[src/rtl/online_stimulus_sequencer_if.sv]
// Digit-serial handshake between the stimulus sequencer and the online operator.
// The sequencer drives the digit pair and framing; the operator returns ready.
interface online_stimulus_sequencer_if #(
    parameter int radix_bits = 3
);
    logic [radix_bits-1:0] dig_a;
    logic [radix_bits-1:0] dig_b;
    logic                  dig_valid;
    logic                  dig_first;
    logic                  dig_last;
    logic                  dut_ready;

    modport master (
        output dig_a,
        output dig_b,
        output dig_valid,
        output dig_first,
        output dig_last,
        input  dut_ready
    );

    modport slave (
        input  dig_a,
        input  dig_b,
        input  dig_valid,
        input  dig_first,
        input  dig_last,
        output dut_ready
    );
endinterface

[src/rtl/online_stimulus_sequencer.sv]
// Latches LFSR operand pairs and streams them MSD-first into an online unit,
// appending ONLINE_DELAY zero digits per vector so the result can drain.
//
// state  | meaning
// IDLE   | waiting for start
// LOAD   | latch operand words, preset digit index to the MSD
// STREAM | present operand digit[index], step on each accept
// FLUSH  | present zero digits until the flush counter expires
// FIN    | one-cycle done pulse, then back to IDLE
module online_stimulus_sequencer #(
    parameter int no_of_digits = 8,
    parameter int radix_bits   = 3,
    parameter int ONLINE_DELAY = 3,
    parameter int CNT_BITS     = 16
) (
    input  logic                               clk,
    input  logic                               reset,
    input  logic                               start,
    input  logic [CNT_BITS-1:0]                num_vectors,
    input  logic [no_of_digits*radix_bits-1:0] lfsr_word_a,
    input  logic [no_of_digits*radix_bits-1:0] lfsr_word_b,
    online_stimulus_sequencer_if.master        dig,
    output logic [no_of_digits*radix_bits-1:0] op_a,
    output logic [no_of_digits*radix_bits-1:0] op_b,
    output logic                               op_valid,
    output logic [CNT_BITS-1:0]                vec_count,
    output logic                               busy,
    output logic                               done
);
    localparam int WORD_W = no_of_digits * radix_bits;
    localparam int IDX_W  = (no_of_digits > 1) ? $clog2(no_of_digits) : 1;
    localparam int FL_W   = (ONLINE_DELAY > 1) ? $clog2(ONLINE_DELAY) : 1;

    typedef enum logic [2:0] {
        S_IDLE,
        S_LOAD,
        S_STREAM,
        S_FLUSH,
        S_FIN
    } state_t;

    state_t              state;
    state_t              state_nxt;
    logic [IDX_W-1:0]    dig_idx;
    logic [FL_W-1:0]     flush_cnt;
    logic [CNT_BITS-1:0] num_q;
    logic [CNT_BITS-1:0] vec_next;
    logic [WORD_W-1:0]   shift_a;
    logic [WORD_W-1:0]   shift_b;
    logic                valid_c;
    logic                accept;

    assign vec_next = vec_count + CNT_BITS'(1);
    assign accept   = valid_c && dig.dut_ready;

    always_ff @(posedge clk) begin
        if (reset) begin
            state <= S_IDLE;
        end else begin
            state <= state_nxt;
        end
    end

    always_comb begin
        state_nxt     = state;
        valid_c       = 1'b0;
        shift_a       = '0;
        shift_b       = '0;
        dig.dig_a     = '0;
        dig.dig_b     = '0;
        dig.dig_first = 1'b0;
        dig.dig_last  = 1'b0;
        busy          = (state != S_IDLE);
        done          = 1'b0;
        case (state)
            S_IDLE: begin
                if (start) begin
                    state_nxt = (num_vectors != '0) ? S_LOAD : S_FIN;
                end
            end
            S_LOAD: begin
                state_nxt = S_STREAM;
            end
            S_STREAM: begin
                valid_c       = 1'b1;
                shift_a       = op_a >> (radix_bits * int'(dig_idx));
                shift_b       = op_b >> (radix_bits * int'(dig_idx));
                dig.dig_a     = shift_a[radix_bits-1:0];
                dig.dig_b     = shift_b[radix_bits-1:0];
                dig.dig_first = (dig_idx == IDX_W'(no_of_digits - 1));
                if (accept && dig_idx == '0) begin
                    state_nxt = S_FLUSH;
                end
            end
            S_FLUSH: begin
                valid_c      = 1'b1;
                dig.dig_last = (flush_cnt == '0);
                if (accept && flush_cnt == '0) begin
                    state_nxt = (vec_next == num_q) ? S_FIN : S_LOAD;
                end
            end
            S_FIN: begin
                done      = 1'b1;
                state_nxt = S_IDLE;
            end
            default: begin
                state_nxt = S_IDLE;
            end
        endcase
        dig.dig_valid = valid_c;
    end

    // Datapath: operands, digit index, flush counter and run bookkeeping.
    always_ff @(posedge clk) begin
        if (reset) begin
            op_a      <= '0;
            op_b      <= '0;
            op_valid  <= 1'b0;
            vec_count <= '0;
            num_q     <= '0;
            dig_idx   <= '0;
            flush_cnt <= '0;
        end else begin
            op_valid <= (state == S_LOAD);
            case (state)
                S_IDLE: begin
                    if (start) begin
                        num_q     <= num_vectors;
                        vec_count <= '0;
                    end
                end
                S_LOAD: begin
                    op_a    <= lfsr_word_a;
                    op_b    <= lfsr_word_b;
                    dig_idx <= IDX_W'(no_of_digits - 1);
                end
                S_STREAM: begin
                    if (accept) begin
                        if (dig_idx == '0) begin
                            flush_cnt <= FL_W'(ONLINE_DELAY - 1);
                        end else begin
                            dig_idx <= dig_idx - IDX_W'(1);
                        end
                    end
                end
                S_FLUSH: begin
                    if (accept) begin
                        if (flush_cnt == '0) begin
                            vec_count <= vec_next;
                        end else begin
                            flush_cnt <= flush_cnt - FL_W'(1);
                        end
                    end
                end
                default: begin
                end
            endcase
        end
    end
endmodule
[src/flat_wrapper.sv]
// flat-port wrapper written by rule: the top's interface ports become plain ports
module online_stimulus_sequencer_flat 
#(
    parameter int no_of_digits = 8,
    parameter int radix_bits   = 3,
    parameter int ONLINE_DELAY = 3,
    parameter int CNT_BITS     = 16
)
  (clk, reset, start, num_vectors, lfsr_word_a, lfsr_word_b, op_a, op_b, op_valid, vec_count, busy, done, dig_dig_a, dig_dig_b, dig_dig_valid, dig_dig_first, dig_dig_last, dig_dut_ready);
  online_stimulus_sequencer_if #(.radix_bits(radix_bits)) dig_i ();
  input  logic clk;
  input  logic reset;
  input  logic start;
  input  logic [CNT_BITS-1:0] num_vectors;
  input  logic [no_of_digits*radix_bits-1:0] lfsr_word_a;
  input  logic [no_of_digits*radix_bits-1:0] lfsr_word_b;
  output logic [no_of_digits*radix_bits-1:0] op_a;
  output logic [no_of_digits*radix_bits-1:0] op_b;
  output logic op_valid;
  output logic [CNT_BITS-1:0] vec_count;
  output logic busy;
  output logic done;
  output wire logic [$bits(dig_i.dig_a)-1:0] dig_dig_a;
  output wire logic [$bits(dig_i.dig_b)-1:0] dig_dig_b;
  output wire logic [$bits(dig_i.dig_valid)-1:0] dig_dig_valid;
  output wire logic [$bits(dig_i.dig_first)-1:0] dig_dig_first;
  output wire logic [$bits(dig_i.dig_last)-1:0] dig_dig_last;
  input wire logic [$bits(dig_i.dut_ready)-1:0] dig_dut_ready;
  assign dig_dig_a = dig_i.dig_a;
  assign dig_dig_b = dig_i.dig_b;
  assign dig_dig_valid = dig_i.dig_valid;
  assign dig_dig_first = dig_i.dig_first;
  assign dig_dig_last = dig_i.dig_last;
  assign dig_i.dut_ready = dig_dut_ready;
  online_stimulus_sequencer #(.no_of_digits(no_of_digits), .radix_bits(radix_bits), .ONLINE_DELAY(ONLINE_DELAY), .CNT_BITS(CNT_BITS)) u_core (.clk(clk), .reset(reset), .start(start), .num_vectors(num_vectors), .lfsr_word_a(lfsr_word_a), .lfsr_word_b(lfsr_word_b), .dig(dig_i), .op_a(op_a), .op_b(op_b), .op_valid(op_valid), .vec_count(vec_count), .busy(busy), .done(done));
endmodule
[config.mk]
export PLATFORM = ihp-sg13g2
export DESIGN_NAME = online_stimulus_sequencer_flat
export DESIGN_NICKNAME = d
export VERILOG_FILES = /design/src/rtl/online_stimulus_sequencer_if.sv /design/src/rtl/online_stimulus_sequencer.sv /design/src/flat_wrapper.sv
export SDC_FILE = /design/constraint.sdc
export NUM_CORES = 1
export LEC_CHECK = 0
export ABC_AREA = 1
export BUFFER_PORTS_ARGS = -buffer_cell sg13g2_buf_2
export CORE_MARGIN = 17
export CORE_UTILIZATION = 48
export DETAILED_ROUTE_END_ITERATION = 6
export HOLD_SLACK_MARGIN = 0.02
export PLACE_DENSITY = 0.78
export SYNTH_ARGS = -nofsm -noshare
export SYNTH_HDL_FRONTEND = slang
export SYNTH_SLANG_ARGS = --single-unit
[constraint.sdc]
create_clock -name clk -period 1.55 [get_ports clk]
set_input_delay 0.31 -clock clk [delete_from_list [all_inputs] [get_ports clk]]
set_output_delay 0.31 -clock clk [all_outputs]
set_load 0.005 [all_outputs]
Word level (Yosys, flattened, before mapping). Index checks and enable logic that the tools add are counted.

Bits in registers: 89. Output and inout bits: 76. Word-level logic and storage cells: 70.

Add/subtract/negate cells: 3. $mul: 1. Equality and inequality tests: 15. Shift-type cells: 2. Mux-type cells: 24. Reduce and logical (&&, ||, !) cells: 17.

Operators by type and width (count): 24-bit by 32-bit >> shifter with 3-bit output (2); 16-bit 2-to-1 mux (3); 16-bit case mux with 2 select lines (1); 3-bit 2-to-1 mux (9); 16-bit by 1-bit adder with 16-bit output, second input constant (1); 16-bit equality test (1); 16-bit nonzero test (1); 2-bit by 1-bit != test with 1-bit output, second input constant (6); 3-bit case mux with 4 select lines (1); 2-bit 2-to-1 mux (4); 3-bit by 2-bit equality test with 1-bit output, second input constant (2); 3-bit equality test, second input constant (2); 3-bit zero test (2); 2-bit != test, second input constant (3); 3-bit case mux with 2 select lines (1); 3-bit AND reduction (2); 2-bit nonzero test (3); 2-bit by 3-bit multiplier with 5-bit output, first input constant (1); 5-bit AND reduction (1); 1-bit 2-to-1 mux (4); 2-bit case mux with 2 select lines (1); 4-bit AND reduction (1); 3-bit by 1-bit equality test with 1-bit output, second input constant (1); 1-bit logical AND (3); 6 further kinds (6).

Longest topological paths before layout.
Depth in word-level cells: 7. Gate-level depth with buffers: 20. Mapped depth without buffers: 19.

Least setup slack after synthesis. OpenSTA, ideal clock, no wires.

Path kind: register to register. From: register u_core.vec_count[1]. To: register u_core.state[2]. Arrival: 1.455 ns. Setup slack: -0.028 ns. Stages on the path, launching flop included: 13. Buffers on the path: 1. Period minus slack after synthesis: 1.578 ns. Path through: dfrbpq_1 buf_8 nand3_1 nor3_2 nand4_1 nor3_2 nand2_1 xor2_1 xnor2_1 nand3_1 nor2b_2 nand4_1 a21oi_1.

Cells in the longest elaborated chain, start to end: 5.

Ends and longest elaborated chain: start: declaration (RTL line online_stimulus_sequencer.sv:26) `output logic [CNT_BITS-1:0] vec_count,`; start signal: assignment (RTL line online_stimulus_sequencer.sv:149) `vec_count <= vec_next;`; 16-bit by 1-bit adder with 16-bit output (RTL line online_stimulus_sequencer.sv:53) `assign vec_next = vec_count + CNT_BITS'(1);`; 16-bit equality test (RTL line online_stimulus_sequencer.sv:99) `state_nxt = (vec_next == num_q) ? S_FIN : S_LOAD;`; 3-bit 2-to-1 mux (RTL line online_stimulus_sequencer.sv:99); 3-bit 2-to-1 mux (RTL line online_stimulus_sequencer.sv:98) `if (accept && flush_cnt == '0) begin`; 3-bit case mux with 4 select lines (RTL line online_stimulus_sequencer.sv:75) `case (state)`; end signal: assignment (RTL line online_stimulus_sequencer.sv:60) `state <= state_nxt;`; end: declaration (RTL line online_stimulus_sequencer.sv:42) `state_t state;`.

Every way passes these cells. The select of a mux whose other input is x is not followed. A chain may end at the register's enable or synchronous reset.

Worst setup path in the final report.
From: register u_core.vec_count[2]. To: register u_core.state[0].

Same word-level chain as after synthesis.

==> flow_metrics.py <==
metrics = {
    "grt": {
        "initial_antenna_violation_count": 0,
        "global_route.overflow_total": 0,
        "global_route_wire_length_before_repair_um": 33440,
        "first_global_vias": 5017,
        "grt_max_degree": 17,
        "grt_usage": 0.1027,
    },
    "cts": {
        "clock_tree.htree_level_count": 4,
        "cts_num_sinks": 89,
        "path_clk_slew_ns": 0.04,
        "clock_latency_late_sink_ns": 0.34,
        "cts_max_path_buffers": 2,
        "cts_tree": "built",
        "numCtsBuffers": 17,
        "cts.hold.buffers_added": 0,
        "root_buffer": "sg13g2_buf_4",
    },
    "logic_synthesis": {
        "synthDominantCellAreaShare": 0.5008,
        "yosysWarnings": 1,
        "syn-mean-instance-area_um2": 14.23,
        "synth_area_mm2": 0.008707,
        "synth.area.top_cells": "sg13g2_dfrbpq_1 (50%), sg13g2_a21oi_1 (10%), sg13g2_o21ai_1 (8.9%)",
        "synth_common_cells": "sg13g2_inv_1 (107), sg13g2_a21oi_1 (98), sg13g2_dfrbpq_1 (89), sg13g2_o21ai_1 (85), sg13g2_nand2_1 (71)",
        "ys_dominant_reg_cell": "sg13g2_dfrbpq_1",
        "ys_types": 27,
        "postSynthRegisterBits": 89,
        "synth_top_cell_by_area": "sg13g2_dfrbpq_1",
        "synthMostInstantiatedCell": "sg13g2_inv_1",
        "cell_count_after_synthesis": 612,
        "synth_sequential_area_ratio": 0.5008,
    },
    "min_path": {
        "timing.hold.worst.start": "reset",
        "min-delay-path-class": "in -> reg",
    },
    "pwr": {
        "powerDensity_mw_per_mm2": 688.1,
        "power.leakage_nw": 433.4,
        "worst_vdd_ir_v": 0.006680,
    },
    "floorplan": {
        "floorplan.io_pins": 144,
        "effective_utilization_at_floorplan": 0.4897,
        "core-area_mm2": 0.01778,
        "die_height_um": 168.7,
        "die-width_um": 168.7,
        "fp.dieArea_mm2": 0.02845,
        "nWellTaps": 0,
        "placement_rows": 35,
    },
    "sta": {
        "final.setup_skew_ns": 0.008196,
        "grt_setup_unrepaired": "true",
        "pin_slew_with_the_least_headroom_to_its_limit_ns": 0.2499,
        "fin_ws_ns": -0.2331,
        "maxClockFrequency_mhz": 560.8,
        "whs_ns": 0.1577,
        "layout_worst_path_cycle_share": 1.150,
        "slew_violations": 0,
        "fanout_violations": 1,
        "slew_headroom": 0.9003,
        "hold_viol_final": 0,
        "final.min_clock_period_ns": 1.783,
        "report.final.setup_viol": 4,
    },
    "critical_path": {
        "critical_path.max_fanout": 4,
        "timing_worst_setup_path_type": "reg -> reg",
        "endpoint_kind": "register",
        "endpoint": "u_core.state[0]",
        "critical_path.startpoint": "u_core.vec_count[2]",
        "origin_of_the_critical_flop_to_flop_path": "u_core.vec_count[2]",
        "cp.arrival_ns": 2.00,
        "reg2reg_depth": 15,
        "startpoint_type": "register",
        "worst-endpoint-required_ns": 1.77,
        "reg2reg_slack_ns": -0.23,
        "worstReg2RegEnd": "u_core.state[0]",
    },
    "cells_and_area": {
        "syn2layout_area_growth_pct": 36.11,
        "antenna_cells_inserted": 0,
        "post_route_cells_drive_above_1_share": 0.2442,
        "finish.net_count": 1013,
        "nFillCells": 916,
        "post_layout_nonfiller_instances": 950,
    },
    "detailed_routing": {
        "vias_per_cell": 5.457,
        "metal3_length_um": 9134,
        "wl_metal2_um": 11580,
        "drc": 0,
        "ant_nets": 0,
        "routed-via-count": 5184,
        "firstDrtPassIters": 4,
        "detail_route.iter0.violations": 400,
        "routedWlPerCell_um": 22.88,
        "metal4WireLength_um": 966,
        "finalWirelength_um": 21740,
    },
    "place": {
        "place.gp.congestion": 0.5789,
        "portbufs": 143,
        "hpwl_um": 17330,
        "numPlacedInstances": 898,
    },
    "outcome": {
        "failed_checks": "max-fanout violations, negative setup slack",
        "run_status": "finished, violations left",
    },
    "job": {
        "timing.max_cap.violations": 0,
    },
}
-- cell usage in the layout, fill, tap and decap left out, types with 7 or more instances in the layout --
master	netlist	layout
sg13g2_inv_1	107	104
sg13g2_buf_8	2	16
sg13g2_nand2_1	71	56
sg13g2_buf_1	31	99
sg13g2_inv_2	0	8
sg13g2_buf_2	3	158
sg13g2_xnor2_1	11	11
sg13g2_nor2_2	1	7
sg13g2_a21oi_1	98	91
sg13g2_a21oi_2	0	7
sg13g2_dfrbpq_1	89	83
sg13g2_nor2_1	38	32
sg13g2_a22oi_1	23	23
sg13g2_o21ai_1	85	85
sg13g2_nand3_1	15	15
sg13g2_tiehi	1	89
sg13g2_nand2_2	1	16
-- cell families after synthesis --
logic type	after synthesis	synth area share
buffers and inverters	143	0.1013
DFF	89	0.5008
muxes	1	0.002084
and+or+nand+nor	153	0.1450
AOI/OAI and AO/OA	212	0.2283
other	1	0.0008336
xor gates and xnor gates	13	0.02167
-- layout make-up --
cell class                      count  area [µm²]  area share
Multi-Input combinational cell    379        3573      0.3014
Clock buffer                       17       391.9     0.03307
Timing Repair Buffer              262        2224      0.1877
Sequential cell                    89        4371      0.3688
Clock inverter                      7       38.10    0.003215
Tie cell                           89       645.9     0.05450
Inverter                          107       607.8     0.05129
-- through the flow --
step             TNS [ns]  utilization  worst slack [ns]  power (mW)  area [µm²]
3_5_place_dp      -0.2774       0.6209           -0.1550       6.605       11040
5_1_grt            -1.483       0.6665           -0.4079       8.599       11850
6_report          -0.4781       0.6665           -0.2331       8.155       11850
3_3_place_gp   -0.0004452       0.6209        -0.0004452       6.506       11040
4_1_cts           -0.5394       0.6536           -0.1657       8.043       11620
2_1_floorplan           0            -          0.002188       5.563        9357
-- power breakdown --
part           internal [mW]  switching, mW
Sequential              4.05          0.327
Combinational          0.954           1.42
Clock                  0.792          0.607
Total                   5.80           2.36
-- registers in the layout, indices dropped and copies added, names as in the netlist --
signal / cells
u_core.dig_idx: 3
u_core.flush_cnt: 2
u_core.num_q: 16
u_core.op_a: 24
u_core.op_b: 24
u_core.op_valid: 1
u_core.state: 3
u_core.vec_count: 16
-- worst min path at each step --
stage	slack [ns]	endpoint	cells after the start
4_1_cts	0.15	u_core.dig_idx[0]	2
5_1_grt	0.13	u_core.op_b[9]	3
2_1_floorplan	0.28	u_core.num_q[6]	2
3_3_place_gp	0.29	u_core.op_b[13]	2
3_5_place_dp	0.29	u_core.num_q[0]	2
6_report	0.16	u_core.dig_idx[1]	2
-- metal layers --
layer   vias up  track usage  share of wire
Metal2     2319       0.2705           0.53
Metal1     2660            -              -
Metal5        -            0         0.0025
Metal3      200       0.1532           0.42
Metal4        5     0.001118          0.044
-- worst max-delay path, stage by stage, from the launching register on --
cell and delay [ns]:
sg13g2_dfrbpq_2 0.20, sg13g2_nand3_1 0.10, sg13g2_buf_1 0.09, sg13g2_nor3_2 0.11
sg13g2_nand4_1 0.13, sg13g2_buf_2 0.12, sg13g2_nor3_2 0.11, sg13g2_nand4_1 0.11
sg13g2_buf_2 0.12, sg13g2_nand2_2 0.04, sg13g2_nand2_2 0.07, sg13g2_xnor2_1 0.09
sg13g2_nor2b_2 0.14, sg13g2_nand3_1 0.12, sg13g2_nand2_1 0.06, sg13g2_a21oi_1 0.05
-- what timing repair did --
item	CTS	global route
endpoints found under the setup margin	9	17
endpoints found under the hold margin	0	0
pin swaps	16	24
setup buffers	15	15
resized for setup	17	39
Power figures use the tool's default switching activity.
